**src/rtl/wb_sram_pkg.sv**
```systemverilog
// Shared definitions for the banked Wishbone SRAM controller: bus widths,
// controller state encoding and the address-window mask helper.
package wb_sram_pkg;

  localparam int WB_DW = 32;
  localparam int WB_SW = 4;

  typedef enum logic [1:0] {
    IDLE,
    ACCESS,
    WAIT,
    ACK
  } state_t;

  // The window covers every word of every bank, including unpopulated bank
  // indices, so the mask keeps only the address bits above that span.
  function automatic logic [31:0] window_mask(input int aw, input int bank_bits);
    logic [31:0] size;
    size = 32'd4 << (aw + bank_bits);
    return ~(size - 32'd1);
  endfunction

endpackage

```
**src/rtl/wb_sram_bank_mux.sv**
```systemverilog
// Remembers which bank the current request addressed and steers that bank's
// read data towards the controller's capture register.
module wb_sram_bank_mux
  import wb_sram_pkg::*;
#(
  parameter int NUM_BANKS = 2,
  parameter int BANK_BITS = 1
) (
  input  logic                       clk,
  input  logic                       rst,
  input  logic                       load,
  input  logic [BANK_BITS-1:0]       bank_in,
  input  logic [WB_DW*NUM_BANKS-1:0] dout,
  output logic [WB_DW-1:0]           rd_data
);

  logic [BANK_BITS-1:0] bank_q;

  // Hold the bank index of the accepted request until its data is captured
  always_ff @(posedge clk) begin
    if (rst) begin
      bank_q <= '0;
    end else if (load) begin
      bank_q <= bank_in;
    end
  end

  // Select the addressed macro; bank indices with no macro behind them read zero
  always_comb begin
    rd_data = '0;
    for (int b = 0; b < NUM_BANKS; b++) begin
      if (int'(bank_q) == b) begin
        rd_data = dout[WB_DW*b +: WB_DW];
      end
    end
  end

endmodule

```
**src/rtl/wb_sram_banked_ctrl.sv**
```systemverilog
// Wishbone-classic slave mapping an aligned address window onto NUM_BANKS
// single-port SRAM macros. Every output is registered; the macro is enabled
// for exactly one cycle per transfer and read data is captured after the
// configured macro latency.
module wb_sram_banked_ctrl
  import wb_sram_pkg::*;
#(
  parameter logic [31:0] BASE_ADDR    = 32'h3000_0000,
  parameter int          AW           = 10,
  parameter int          NUM_BANKS    = 2,
  parameter int          BANK_BITS    = 1,
  parameter int          READ_LATENCY = 1
) (
  input  logic                       wb_clk_i,
  input  logic                       wb_rst_i,
  input  logic                       wbs_cyc_i,
  input  logic                       wbs_stb_i,
  input  logic                       wbs_we_i,
  input  logic [WB_SW-1:0]           wbs_sel_i,
  input  logic [31:0]                wbs_adr_i,
  input  logic [WB_DW-1:0]           wbs_dat_i,
  output logic                       wbs_ack_o,
  output logic [WB_DW-1:0]           wbs_dat_o,
  output logic [NUM_BANKS-1:0]       sram_csb_o,
  output logic                       sram_web_o,
  output logic [WB_SW-1:0]           sram_wmask_o,
  output logic [AW-1:0]              sram_addr_o,
  output logic [WB_DW-1:0]           sram_din_o,
  input  logic [WB_DW*NUM_BANKS-1:0] sram_dout_i
);

  localparam logic [31:0] WIN_MASK = window_mask(AW, BANK_BITS);
  localparam int          CW       = 2;

  state_t                state;
  logic [CW-1:0]         lat_cnt;
  logic                  is_read;
  logic                  void_q;
  logic                  hit;
  logic                  req;
  logic                  accept;
  logic                  bank_valid;
  logic [AW-1:0]         word;
  logic [BANK_BITS-1:0]  bank;
  logic [NUM_BANKS-1:0]  csb_sel;
  logic [WB_DW-1:0]      mux_data;

  assign hit        = (wbs_adr_i & WIN_MASK) == BASE_ADDR;
  assign req        = wbs_cyc_i & wbs_stb_i & hit;
  assign accept     = (state == IDLE) & req;
  assign word       = wbs_adr_i[AW+1:2];
  assign bank       = wbs_adr_i[AW+BANK_BITS+1:AW+2];
  assign bank_valid = int'(bank) < NUM_BANKS;

  // Active-low one-hot chip select for the addressed bank; all high for a void bank
  always_comb begin
    csb_sel = '1;
    for (int b = 0; b < NUM_BANKS; b++) begin
      if (int'(bank) == b) begin
        csb_sel[b] = 1'b0;
      end
    end
  end

  wb_sram_bank_mux #(
    .NUM_BANKS (NUM_BANKS),
    .BANK_BITS (BANK_BITS)
  ) u_bank_mux (
    .clk     (wb_clk_i),
    .rst     (wb_rst_i),
    .load    (accept),
    .bank_in (bank),
    .dout    (sram_dout_i),
    .rd_data (mux_data)
  );

  // Transfer sequencer: accept, enable the macro for one cycle, wait out the
  // read latency, then acknowledge for one cycle; a dropped cyc abandons the ack
  always_ff @(posedge wb_clk_i) begin
    if (wb_rst_i) begin
      state        <= IDLE;
      wbs_ack_o    <= 1'b0;
      wbs_dat_o    <= '0;
      sram_csb_o   <= '1;
      sram_web_o   <= 1'b1;
      sram_wmask_o <= '0;
      sram_addr_o  <= '0;
      sram_din_o   <= '0;
      lat_cnt      <= '0;
      is_read      <= 1'b0;
      void_q       <= 1'b0;
    end else begin
      wbs_ack_o  <= 1'b0;
      wbs_dat_o  <= '0;
      sram_csb_o <= '1;
      case (state)
        IDLE: begin
          if (req) begin
            sram_addr_o  <= word;
            sram_din_o   <= wbs_dat_i;
            sram_wmask_o <= wbs_sel_i;
            sram_web_o   <= ~wbs_we_i;
            sram_csb_o   <= csb_sel;
            is_read      <= ~wbs_we_i;
            void_q       <= ~bank_valid;
            state        <= ACCESS;
          end
        end
        ACCESS: begin
          if (!wbs_cyc_i) begin
            state <= IDLE;
          end else if (!is_read || void_q) begin
            wbs_ack_o <= 1'b1;
            state     <= ACK;
          end else begin
            lat_cnt <= CW'(READ_LATENCY - 1);
            state   <= WAIT;
          end
        end
        WAIT: begin
          if (!wbs_cyc_i) begin
            state <= IDLE;
          end else if (lat_cnt == '0) begin
            wbs_dat_o <= mux_data;
            wbs_ack_o <= 1'b1;
            state     <= ACK;
          end else begin
            lat_cnt <= lat_cnt - 1'b1;
          end
        end
        ACK: begin
          state <= IDLE;
        end
        default: begin
          state <= IDLE;
        end
      endcase
    end
  end

endmodule

```
**config.mk**
```make
export PLATFORM = ihp-sg13g2
export DESIGN_NAME = wb_sram_banked_ctrl
export DESIGN_NICKNAME = d
export VERILOG_FILES = /design/src/rtl/wb_sram_pkg.sv /design/src/rtl/wb_sram_bank_mux.sv /design/src/rtl/wb_sram_banked_ctrl.sv
export SDC_FILE = /design/constraint.sdc
export NUM_CORES = 1
export LEC_CHECK = 0
export BUFFER_PORTS_ARGS = -buffer_cell sg13g2_buf_2
export CAP_MARGIN = 20
export CELL_PAD_IN_SITES_DETAIL_PLACEMENT = 0
export CELL_PAD_IN_SITES_GLOBAL_PLACEMENT = 1
export CORE_MARGIN = 20
export CORE_UTILIZATION = 38
export CTS_CLUSTER_SIZE = 4
export DETAILED_ROUTE_END_ITERATION = 12
export PLACE_DENSITY_LB_ADDON = 0.1
export SLEW_MARGIN = 20
export SYNTH_ARGS = -nofsm -noshare
export SYNTH_HDL_FRONTEND = slang
export SYNTH_HIERARCHICAL = 1
export SYNTH_SLANG_ARGS = --single-unit
```
**constraint.sdc**
```tcl
create_clock -name wb_clk_i -period 1.83 [get_ports wb_clk_i]
set_clock_uncertainty 0.2 [all_clocks]
set_input_delay 0.366 -clock wb_clk_i [delete_from_list [all_inputs] [get_ports wb_clk_i]]
set_output_delay 0.366 -clock wb_clk_i [all_outputs]
set_load 0.03 [all_outputs]
```
Word level (Yosys, flattened, before mapping)
Cells that the tools add are included.
{"block": "classes", "n_eq_ne": 10, "bitwise_logic": 9, "n_reduce_logical": 9, "muxes": 19, "addsub": 1}
{"cell": "two-way mux 32 bit", "count": 1}
{"cell": "== test 19 x 17 -> 1 bit, second input constant", "count": 1}
{"cell": "two-way mux 2 bit", "count": 8}
{"cell": "!= test 2 bit, second input constant", "count": 5}
{"cell": "case mux 2 bit (4 select lines)", "count": 1}
{"cell": "two-way mux 1 bit", "count": 7}
{"cell": "inverter 1 bit", "count": 6}
{"cell": "AND reduction 5 bit", "count": 1}
{"cell": "== test 2 bit, second input constant", "count": 2}
{"cell": "zero test 2 bit", "count": 2}
{"cell": "case mux 2 bit (2 select lines)", "count": 1}
{"cell": "AND reduction 2 bit", "count": 2}
{"cell": "OR reduction 4 bit", "count": 1}
{"cell": "bitwise AND 1 bit", "count": 3}
{"cell": "!= test 3 bit, second input constant", "count": 1}
{"cell": "OR reduction 3 bit", "count": 1}
{"cell": "== test 2 x 1 -> 1 bit, second input constant", "count": 1}
{"cell": "case mux 1 bit (2 select lines)", "count": 1}
{"cell": "nonzero test 2 bit", "count": 1}
{"cell": "subtractor 2 x 1 -> 2 bit, second input constant", "count": 1}
{"cell": "zero test 1 bit", "count": 1}
{"block": "totals", "reg_bits": 88}

Depth between registers and ports, before layout
Gate-level depths: netlist of the first run.
{"block": "logic_depth", "ltp_word": 4, "mapped_depth": 7, "ltp_nobuf": 6}

Modules after synthesis
The synthesis of the first run kept the hierarchy.
{"module": "wb_sram_banked_ctrl", "area_per_inst_um2": 6880.2, "instances": 1, "cells_each": 320, "seq_area_each_um2": 4262.0}
{"module": "wb_sram_bank_mux", "area_per_inst_um2": 847.3, "instances": 1, "cells_each": 41, "seq_area_each_um2": 49.0}

Least setup slack after synthesis of the first run
OpenSTA, ideal clock, no wires.
{"block": "synth_path", "path_kind": "input-to-reg", "from": "in wbs_adr_i[15]", "to": "reg is_read", "arrival_time_ns": 1.173, "setup_slack_ns": 0.335, "path_stages": 6, "required_ns": 1.508, "path_buffers": 1, "setup_ns": 0.122, "path_cell_list": "nor4_1 and2_1 nand4_1 inv_4 buf_8 mux2_1"}
{"block": "synth_between", "elab_chain_cells": 3}
{"item": "start, declared", "line": "wb_sram_banked_ctrl.sv:20", "source": "input logic [31:0] wbs_adr_i,"}
{"item": "== test 19 x 17 -> 1 bit", "line": "wb_sram_banked_ctrl.sv:48", "source": "assign hit = (wbs_adr_i & WIN_MASK) == BASE_ADDR;"}
{"item": "bitwise AND 1 bit", "line": "wb_sram_banked_ctrl.sv:49", "source": "assign req = wbs_cyc_i & wbs_stb_i & hit;"}
{"item": "AND reduction 2 bit (no source line)"}
{"item": "end signal, assigned", "line": "wb_sram_banked_ctrl.sv:104", "source": "is_read <= ~wbs_we_i;"}
{"item": "end, declared", "line": "wb_sram_banked_ctrl.sv:37", "source": "logic is_read;"}
Every way passes these cells.
A chain may end at the register's enable or synchronous reset.

Final worst setup path of the first run
{"block": "layout_path", "from": "reg state[1]", "to": "reg sram_din_o[11]"}
{"block": "layout_between", "elab_chain_cells": 2}
{"item": "start, declared", "line": "wb_sram_banked_ctrl.sv:35", "source": "state_t state;"}
{"item": "start signal, assigned", "line": "wb_sram_banked_ctrl.sv:81", "source": "state <= IDLE;"}
{"item": "start signal, assigned", "line": "wb_sram_banked_ctrl.sv:106", "source": "state <= ACCESS;"}
{"item": "start signal, assigned", "line": "wb_sram_banked_ctrl.sv:111", "source": "state <= IDLE;"}
{"item": "zero test 2 bit", "line": "wb_sram_banked_ctrl.sv:96", "source": "case (state)"}
{"item": "AND reduction 2 bit (no source line)"}
{"item": "end signal, assigned", "line": "wb_sram_banked_ctrl.sv:100", "source": "sram_din_o <= wbs_dat_i;"}
{"item": "end, declared", "line": "wb_sram_banked_ctrl.sv:28", "source": "output logic [WB_DW-1:0] sram_din_o,"}
Every way passes these cells.

==> metrics.cfg, run 1 <==
[power]
ir_worst_vdd_mv=6.62
clock_power_share_pct=40.9
internal_power_mw=4.03
p_leak_nw=622
power_mw=4.72
p_seq_share_pct=55.0
swShare_pct=14.5
powerDensity_nw_per_um2=426
p_switching_mw=0.686
p_comb_share_pct=4.2

[synthesis]
synthXorXnorAreaFrac_pct=0
synth_comb_area_leader=multiplexers
yosysSeqAreaShare_pct=55.8
synth_compound_area_share_pct=1.03
synth_cell_types=27
synth_cells=361
synthMuxAreaShare_pct=18.8
netlist_area_sq_um=7730
synth.avg_cell_area_sq_um=21.4
synth_simple_gate_area_share_pct=18.6
synth.ff_latch_count=88
yosys_warnings=4

[clocking]
cts.clk_slew.worst_paths_ns=0.03
clock_latency_ns=0.29
numCtsBuffers=17
ctsRootBufferMaster=buf_8
cts.sinks=88
cts_hold_buf=0
cts_resized=0
post-cts-setup-buffers=0
cts_max_level=4
tritoncts=built
max-clock-path-buffers=2

[floorplan]
chipHeight_um=183
tap_cells=0
die_area_sq_um=33300
rows=37
ios=219
die_x_um=183
start_util_pct=38.9
core_sq_um=19900

[grt]
grt_use_metal2_pct=17.0
gr-max-usage-layer=Metal2
grt_start_max_net_pins=17
grt_pass1_wl_um=25800
grtUsagemetal3_pct=11.8
grt_overflow_total=0
grt_pass1_vias=3701
antenna_found_initial=0
grt_use_metal4_pct=0
track_usage_pct=7.05

[timing]
fmax_mhz=705
hold_viol=0
tightest_slew_ns=0.222
maxSlewViolCount=0
fin_setup_tns_ns=0
period_share_pct=77.5
rsz0062_at_grt=no
fin_crit_ns=1.42
drv_fanout=1
maxSlewHeadroom_pct=91.1
setup_viol_count_final=0
timing.final.ws_setup_ns=0.412

[setup_path]
crit_fanout=8
worstSetupPathType=reg2reg
arrival_ns=1.39
worstPathRequired_ns=1.80
end_kind=register
start_kind=register

[final_layout]
layout-drive-gt1-share_pct=35.2
insertedDiodeCount=0
fill_cells=1111
final_util_pct=55.7
areaGrowthSynthToFinish_pct=43.3
nets=833
final_area_sq_um=11100

[detailed_routing]
wl_metal2_um=9330
wl_metal4_um=69
wirelength_um=17400
vias_per_cell=4.60
initialDrtViolationCount=99
metal3_length_um=7980
final_antenna_net_count=0
dr.pass1.iters=4
wire_per_inst_um=24.7
drc=0
via_count=3232

[place]
gp_congestion=0.608
place_ws_ns=0.0784
io_buffers=216
hpwl_um=14600
dpl_cell_area_sq_um=10300

[job]
cap_violations=0

[outcome]
violations=fanout limit
status=finished, violations left

[worst_hold_path]
worstHoldPathType=in2reg

[worst max-delay path, stage by stage (launching register included)]
cell,delay [ns]
dfrbpq_1,0.21
nor4_1,0.19
nand4_1,0.23
inv_4,0.07
buf_1,0.20
mux2_1,0.21
[cells in the final DEF, fill, tap and decap left out, types with 2 or more instances in the layout]
master / instances
buf_8: 6
o21ai_1: 2
nor3_1: 3
dfrbpq_1: 88
nor4_1: 4
mux2_2: 2
nor2b_1: 95
mux2_1: 78
nand2b_1: 5
inv_1: 11
tiehi: 88
a21oi_1: 4
nor2_1: 6
buf_1: 28
and2_1: 34
buf_2: 218
buf_4: 2
buf_16: 16
or2_1: 2
[final timing paths]
check | from | to | slack [ns] | cells after the start
min | wbs_adr_i[12] | sram_csb_o[1] | 0.05 | 2
max | state[1] | sram_din_o[11] | 0.41 | 5
min reg2reg | lat_cnt[1] | lat_cnt[1] | 0.09 | 2
max reg2reg | state[1] | sram_din_o[11] | 0.41 | 5
[synthesized netlist by cell type (all sizes together)]
cell     n  area share [%]
buf     23             5.2
nor3     4            0.56
inv      4            0.35
o21ai    2            0.23
a21oi    4            0.47
a221oi   1            0.19
or2      2            0.23
nand2    1           0.094
or4      1            0.19
nor2     6            0.56
dfrbpq  88              56
or3      1            0.19
and4     1            0.19
and2    34             4.0
tiehi    2            0.19
nor4     4            0.56
mux2    80              19
nand3b   1            0.16
a22oi    1            0.14
nor2b   95              11
nand4    1            0.14
nand2b   5            0.59
[cells by family after synthesis]
logic type	count (synthesis)
compound gates	8
flops	88
other cells	2
simple gates	156
mux	80
buf+inv	27
[registers in the layout (all words and copies together) (netlist names)]
register	count
is_read	1
lat_cnt	2
sram_addr_o	10
sram_csb_o	2
sram_din_o	32
sram_web_o	1
sram_wmask_o	4
state	2
u_bank_mux/bank_q	1
wbs_ack_o	1
wbs_dat_o	32
[layer usage]
layer,vias up,part of all wire [%]
Metal3,16,46
Metal2,1365,54
Metal1,1851,-
Metal4,0,0.40
Metal5,-,0
[per-stage QoR]
step           instances  hold WS, ns
3_5_place_dp         677       0.0866
3_3_place_gp         677       0.0819
5_1_grt              702       0.0393
4_1_cts              702       0.0377
2_1_floorplan        447       0.0641
6_report             702       0.0504
[final cells by class]
| class | instances | area, sq um | share of cell area (%) |
|---|---|---|---|
| flip-flops and latches | 88 | 4310 | 38.9 |
| multi-input cells | 244 | 2970 | 26.9 |
| clock inverters | 8 | 43.5 | 0.393 |
| clock buffers | 17 | 749 | 6.77 |
| inverters | 4 | 27.2 | 0.246 |
| tie cells | 88 | 639 | 5.77 |
| repair buffers | 253 | 2330 | 21.0 |
[power groups by stage]
stage / Combinational, mW / Sequential [mW] / Clock (mW)
3_5_place_dp: 0.192 / 2.62 / 0
2_1_floorplan: 0.0842 / 2.62 / 0
5_1_grt: 0.218 / 2.59 / 2.03
4_1_cts: 0.193 / 2.59 / 1.97
6_report: 0.196 / 2.59 / 1.93
3_3_place_gp: 0.187 / 2.62 / 0
Note: power is estimated with default switching activity, not from simulation.
==> inputs of run 2 (changes only) <==
- clock period: 1.83 -> 1.5 ns (I/O delays scaled with it)
==> run 2 against run 1 <==
Effect of this change: the run still ends with fanout limit unresolved; final cell count is 1.3% higher; non-clock buffer count grew 9; sequential cell count stayed put; via count hardly changed; clock power up 21%; routed wire length shrank 1.5%; count of clock-buffer cells in the layout is the same; final area rose by 1.6%; worst setup slack worse by 0.27 ns; first-iteration DRC count fell by 17%; critical endpoint is now sram_wmask_o[0].
==> metrics.cfg, run 2 (same netlist as run 1, synthesis figures left out) <==
[power]
p_leak_nw=617  ; -0.83%
ir_worst_vdd_mv=8.34  ; +26%
power_mw=5.74  ; +22%
powerDensity_nw_per_um2=511  ; +20%

[detailed_routing]
initialDrtViolationCount=82  ; -17%
final_antenna_net_count=0  ; unchanged
wirelength_um=17100  ; -1.5%
dr.pass1.iters=4  ; unchanged
drc=0  ; unchanged
wire_per_inst_um=24.1  ; -2.8%
vias_per_cell=4.55  ; -1.2%
via_count=3235  ; +0.093%

[clocking]
ctsRootBufferMaster=buf_8
tritoncts=built
clock_latency_ns=0.29  ; about the same
numCtsBuffers=17  ; unchanged
cts_max_level=4  ; unchanged
post-cts-setup-buffers=0  ; unchanged
cts.sinks=88  ; unchanged
max-clock-path-buffers=2  ; unchanged
cts.clk_slew.worst_paths_ns=0.03  ; about the same

[setup_path]
worstSetupPathType=reg2reg
crit_fanout=8  ; unchanged
arrival_ns=1.33  ; -0.06 ns
end_kind=register
reg2reg_slack_ns=0.14  ; -0.27 ns
start_kind=register
worstPathRequired_ns=1.47  ; -0.33 ns

[final_layout]
final_util_pct=56.6  ; +0.89 points
insertedDiodeCount=0  ; unchanged
areaGrowthSynthToFinish_pct=45.6
nets=842  ; +1.1%
final_cell_mix=buf_2, nor2b_1, dfrbpq_1, tiehi, mux2_1
final_area_sq_um=11200  ; +1.6%
top_regs=sram_din_o: 32 flops, wbs_dat_o: 32 flops, sram_addr_o: 10 flops
layout-drive-gt1-share_pct=35.3  ; +0.12 points
final_common_cell=buf_2

[timing]
maxSlewViolCount=0  ; unchanged
whs_ns=0.0443  ; -0.00606 ns
drv_fanout=1  ; unchanged
maxSlewHeadroom_pct=91.9  ; +0.74 points
period_share_pct=90.7  ; +13 points
rsz0062_at_grt=no
tightest_slew_ns=0.203  ; -0.0187 ns
fmax_mhz=735  ; +4.2%
setup_viol_count_final=0  ; unchanged
fin_crit_ns=1.36  ; -0.0571 ns
hold_viol=0  ; unchanged

[grt]
grt_start_max_net_pins=17  ; unchanged
grt_overflow_total=0  ; unchanged
antenna_found_initial=0  ; unchanged
grt_pass1_wl_um=25500  ; -1.4%
track_usage_pct=6.94  ; -0.11 points
grt_pass1_vias=3650  ; -1.4%

[floorplan]
chipHeight_um=183  ; unchanged
die_area_sq_um=33300  ; unchanged
core_sq_um=19900  ; unchanged
ios=219  ; unchanged
die_x_um=183  ; unchanged
rows=37  ; unchanged
start_util_pct=38.9  ; unchanged
tap_cells=0  ; unchanged

[place]
io_buffers=216  ; unchanged
hpwl_um=14400  ; -1.1%
dpl_cell_area_sq_um=10400  ; +1.6%
gp_congestion=0.605  ; -0.54%

[worst_hold_path]
worstHoldPathType=in2reg

[job]
cap_violations=0  ; unchanged

[outcome]
violations=fanout limit
status=finished, violations left

==> run 2: cell types whose count changed in the layout (fill, tap and decap cells not counted), sizes merged <==
cell / previous run / this run
buf: 270 / 278
dlygate4sd3: 0 / 1
==> run 2: stage by stage <==
stage | worst slack (ns) | setup TNS, ns | std cells
after floorplan | 0.0712 | 0 | 447
after global placement | -0.0700 | -2.13 | 685
after detailed placement | -0.0796 | -2.07 | 685
after CTS | 0.109 | 0 | 711
after global routing | 0.0474 | 0 | 711
final | 0.139 | 0 | 711
==> run 2: path summary, 6_finish.rpt <==
check,start,end,cells past startpoint
min,wbs_we_i,is_read,3
max,state[1],sram_wmask_o[0],7
max reg2reg,state[1],sram_wmask_o[0],7
min reg2reg,lat_cnt[1],lat_cnt[1],2
==> run 2: what timing repair did <==
item,4_1_cts,5_1_grt
hold buffers,1,0
resized for setup,0,0
hold endpoints to repair,2,0
==> run 2: metal layers <==
layer	routed length [um]	track usage, %	vias to the layer above
Metal1	-	-	1871
Metal2	9180	16.8	1342
Metal3	7840	11.6	22
Metal4	90	0	0
Metal5	0	0	-
==> run 2: worst max-delay path, stage by stage, from the launching register on <==
cell	delay [ns]
dfrbpq_1	0.20
nor4_1	0.21
nand4_1	0.14
buf_4	0.12
inv_4	0.05
buf_8	0.09
buf_8	0.08
mux2_1	0.15
==> run 2: layout make-up <==
cell class / instances / area, sq um
fillers: 1094 / 8620
flip-flops and latches: 88 / 4310
multi-input cells: 244 / 2970
repair buffers: 262 / 2500
clock buffers: 17 / 749
tie cells: 88 / 639
clock inverters: 8 / 43.5
inverters: 4 / 27.2
==> run 2: power breakdown <==
part	total (mW)	switching [mW]	internal, mW
Sequential	3.16	0.000000248	3.16
Combinational	0.241	0.0961	0.145
Clock	2.34	0.727	1.61
Total	5.74	0.823	4.92
==> inputs of run 3 (changes only) <==
- SETUP_SLACK_MARGIN: not set -> 0.2
==> run 3 against run 2 <==
Effect of this change: the run still ends with fanout limit unresolved; sequential power barely moved; register-to-register slack gained 0.10 ns; hold slack gained 0.0040 ns; critical path depth unchanged; combinational power hardly changed; final cell count rose by 0.42%; total power grew 0.11%; non-clock buffer count grew 3; first-iteration DRC count increased by 63%; utilization rose by 1.2 points; worst setup slack better by 0.10 ns; largest power group unchanged.
==> metrics.cfg, run 3 (same netlist as run 1, synthesis figures left out) <==
[setup_path]
start_kind=register
arrival_ns=1.24  ; -0.09 ns
crit_fanout=6  ; -2
worstPathRequired_ns=1.48  ; about the same
worstSetupPathType=reg2reg
end_kind=register

[clocking]
clock_latency_ns=0.29  ; about the same
cts_max_level=4  ; unchanged
max-clock-path-buffers=2  ; unchanged
tritoncts=built
cts.sinks=88  ; unchanged
ctsRootBufferMaster=buf_8
cts.clk_slew.worst_paths_ns=0.03  ; about the same
numCtsBuffers=17  ; unchanged

[floorplan]
die_area_sq_um=33300  ; unchanged
die_x_um=183  ; unchanged
core_sq_um=19900  ; unchanged
rows=37  ; unchanged
ios=219  ; unchanged
tap_cells=0  ; unchanged
chipHeight_um=183  ; unchanged
start_util_pct=38.9  ; unchanged

[final_layout]
areaGrowthSynthToFinish_pct=48.5
final_cell_mix=buf_2, nor2b_1, tiehi, dfrbpq_1, mux2_1
nets=845  ; +0.36%
final_cells=714  ; +0.42%
register_area_sq_um=4310  ; about the same
fill_cells=1076  ; -1.6%
final_area_sq_um=11500  ; +2.0%
top_regs=sram_din_o: 32 flops, wbs_dat_o: 32 flops, sram_addr_o: 10 flops
insertedDiodeCount=0  ; unchanged
layout-drive-gt1-share_pct=36.8  ; +1.5 points
final_util_pct=57.8  ; +1.2 points
multi_input_comb_area_sq_um=3000  ; +0.73%
final_common_cell=buf_2

[place]
place_ws_ns=-0.0949  ; -0.0153 ns
gp_congestion=0.602  ; -0.41%
hpwl_um=14600  ; +1.3%
io_buffers=216  ; unchanged
dpl.cell_count=685  ; unchanged
dpl_cell_area_sq_um=10400  ; about the same

[job]
cap_violations=0  ; unchanged

[timing]
hold_viol=0  ; unchanged
setup_viol_count_final=0  ; unchanged
fmax_mhz=793  ; +7.9%
maxSlewHeadroom_pct=92.9  ; +0.97 points
period_share_pct=84.1  ; -6.6 points
drv_fanout=1  ; unchanged
tightest_slew_ns=0.179  ; -0.0242 ns
rsz0062_at_grt=yes
timing.final.ws_setup_ns=0.239  ; +0.0997 ns
whs_ns=0.0484  ; +0.00403 ns
maxSlewViolCount=0  ; unchanged
fin_setup_tns_ns=0  ; unchanged
fin_crit_ns=1.26  ; -0.0997 ns

[outcome]
status=finished, violations left
violations=fanout limit

[detailed_routing]
final_antenna_net_count=0  ; unchanged
vias_per_cell=4.58  ; +0.63%
via_count=3269  ; +1.1%
initialDrtViolationCount=134  ; +63%
wire_per_inst_um=24.6  ; +2.1%
drc=0  ; unchanged
dr.pass1.iters=4  ; unchanged
wirelength_um=17600  ; +2.6%

[power]
power_mw=5.75  ; +0.11%
powerDensity_nw_per_um2=501  ; -1.9%
p_leak_nw=608  ; -1.5%
ir_worst_vdd_mv=8.45  ; +1.3%

[grt]
grt_pass1_vias=3740  ; +2.5%
grt_pass1_wl_um=26000  ; +2.2%
grt_start_max_net_pins=17  ; unchanged
track_usage_pct=7.16  ; +0.22 points
grt_overflow_total=0  ; unchanged
antenna_found_initial=0  ; unchanged

[worst_hold_path]
worstHoldPathType=in2reg

## run 3: cell count changes in the layout (fill, tap and decap cells not counted)
cell,change
buf_1,-6
buf_16,+4
buf_2,+4
nor4_1,-2
nor4_2,+2
buf_8,+1
dfrbpq_1,-1
dfrbpq_2,+1
inv_4,-1
inv_8,+1
## run 3: critical path, cell delays in order, from the launching register on
cell and delay (ns):
dfrbpq_2 0.19, nor4_2 0.15, nand4_1 0.12, buf_4 0.12, inv_8 0.05, buf_16 0.08
buf_2 0.08, mux2_1 0.15
## run 3: path summary, 6_finish.rpt
check / from / endpoint / slack (ns) / cells after the start
worst max-delay path: state[1] / sram_web_o / 0.24 / 7
worst max register to register: state[1] / sram_web_o / 0.24 / 7
worst min register to register: lat_cnt[1] / lat_cnt[1] / 0.10 / 2
worst min-delay path: wbs_we_i / sram_web_o / 0.05 / 3
## run 3: cell type report
type,count,share of cell area (%)
Sequential cell,88,37.6
Timing Repair Buffer,265,23.5
Tie cell,88,5.57
Clock buffer,17,6.53
Inverter,4,0.300
Multi-Input combinational cell,244,26.1
Clock inverter,8,0.379
## run 3: where the power goes
| part | switching [mW] | internal [mW] | total (mW) |
|---|---|---|---|
| combinational | 0.0969 | 0.145 | 0.242 |
| sequential | 0.000000265 | 3.16 | 3.16 |
| clock | 0.731 | 1.61 | 2.34 |
| total | 0.828 | 4.92 | 5.75 |
## run 3: layer usage
metal,track usage [%],up-vias,routed length (um)
Metal1,-,1873,-
Metal3,12.1,18,7990
Metal5,0,-,0
Metal4,0,0,69
Metal2,17.1,1378,9490
## run 3: timing repair
item	4_1_cts	5_1_grt
setup endpoints to repair	38	50
hold endpoints to repair	2	0
setup buffers	1	2
hold buffers	1	0
pin swaps	2	2
resized for setup	6	9
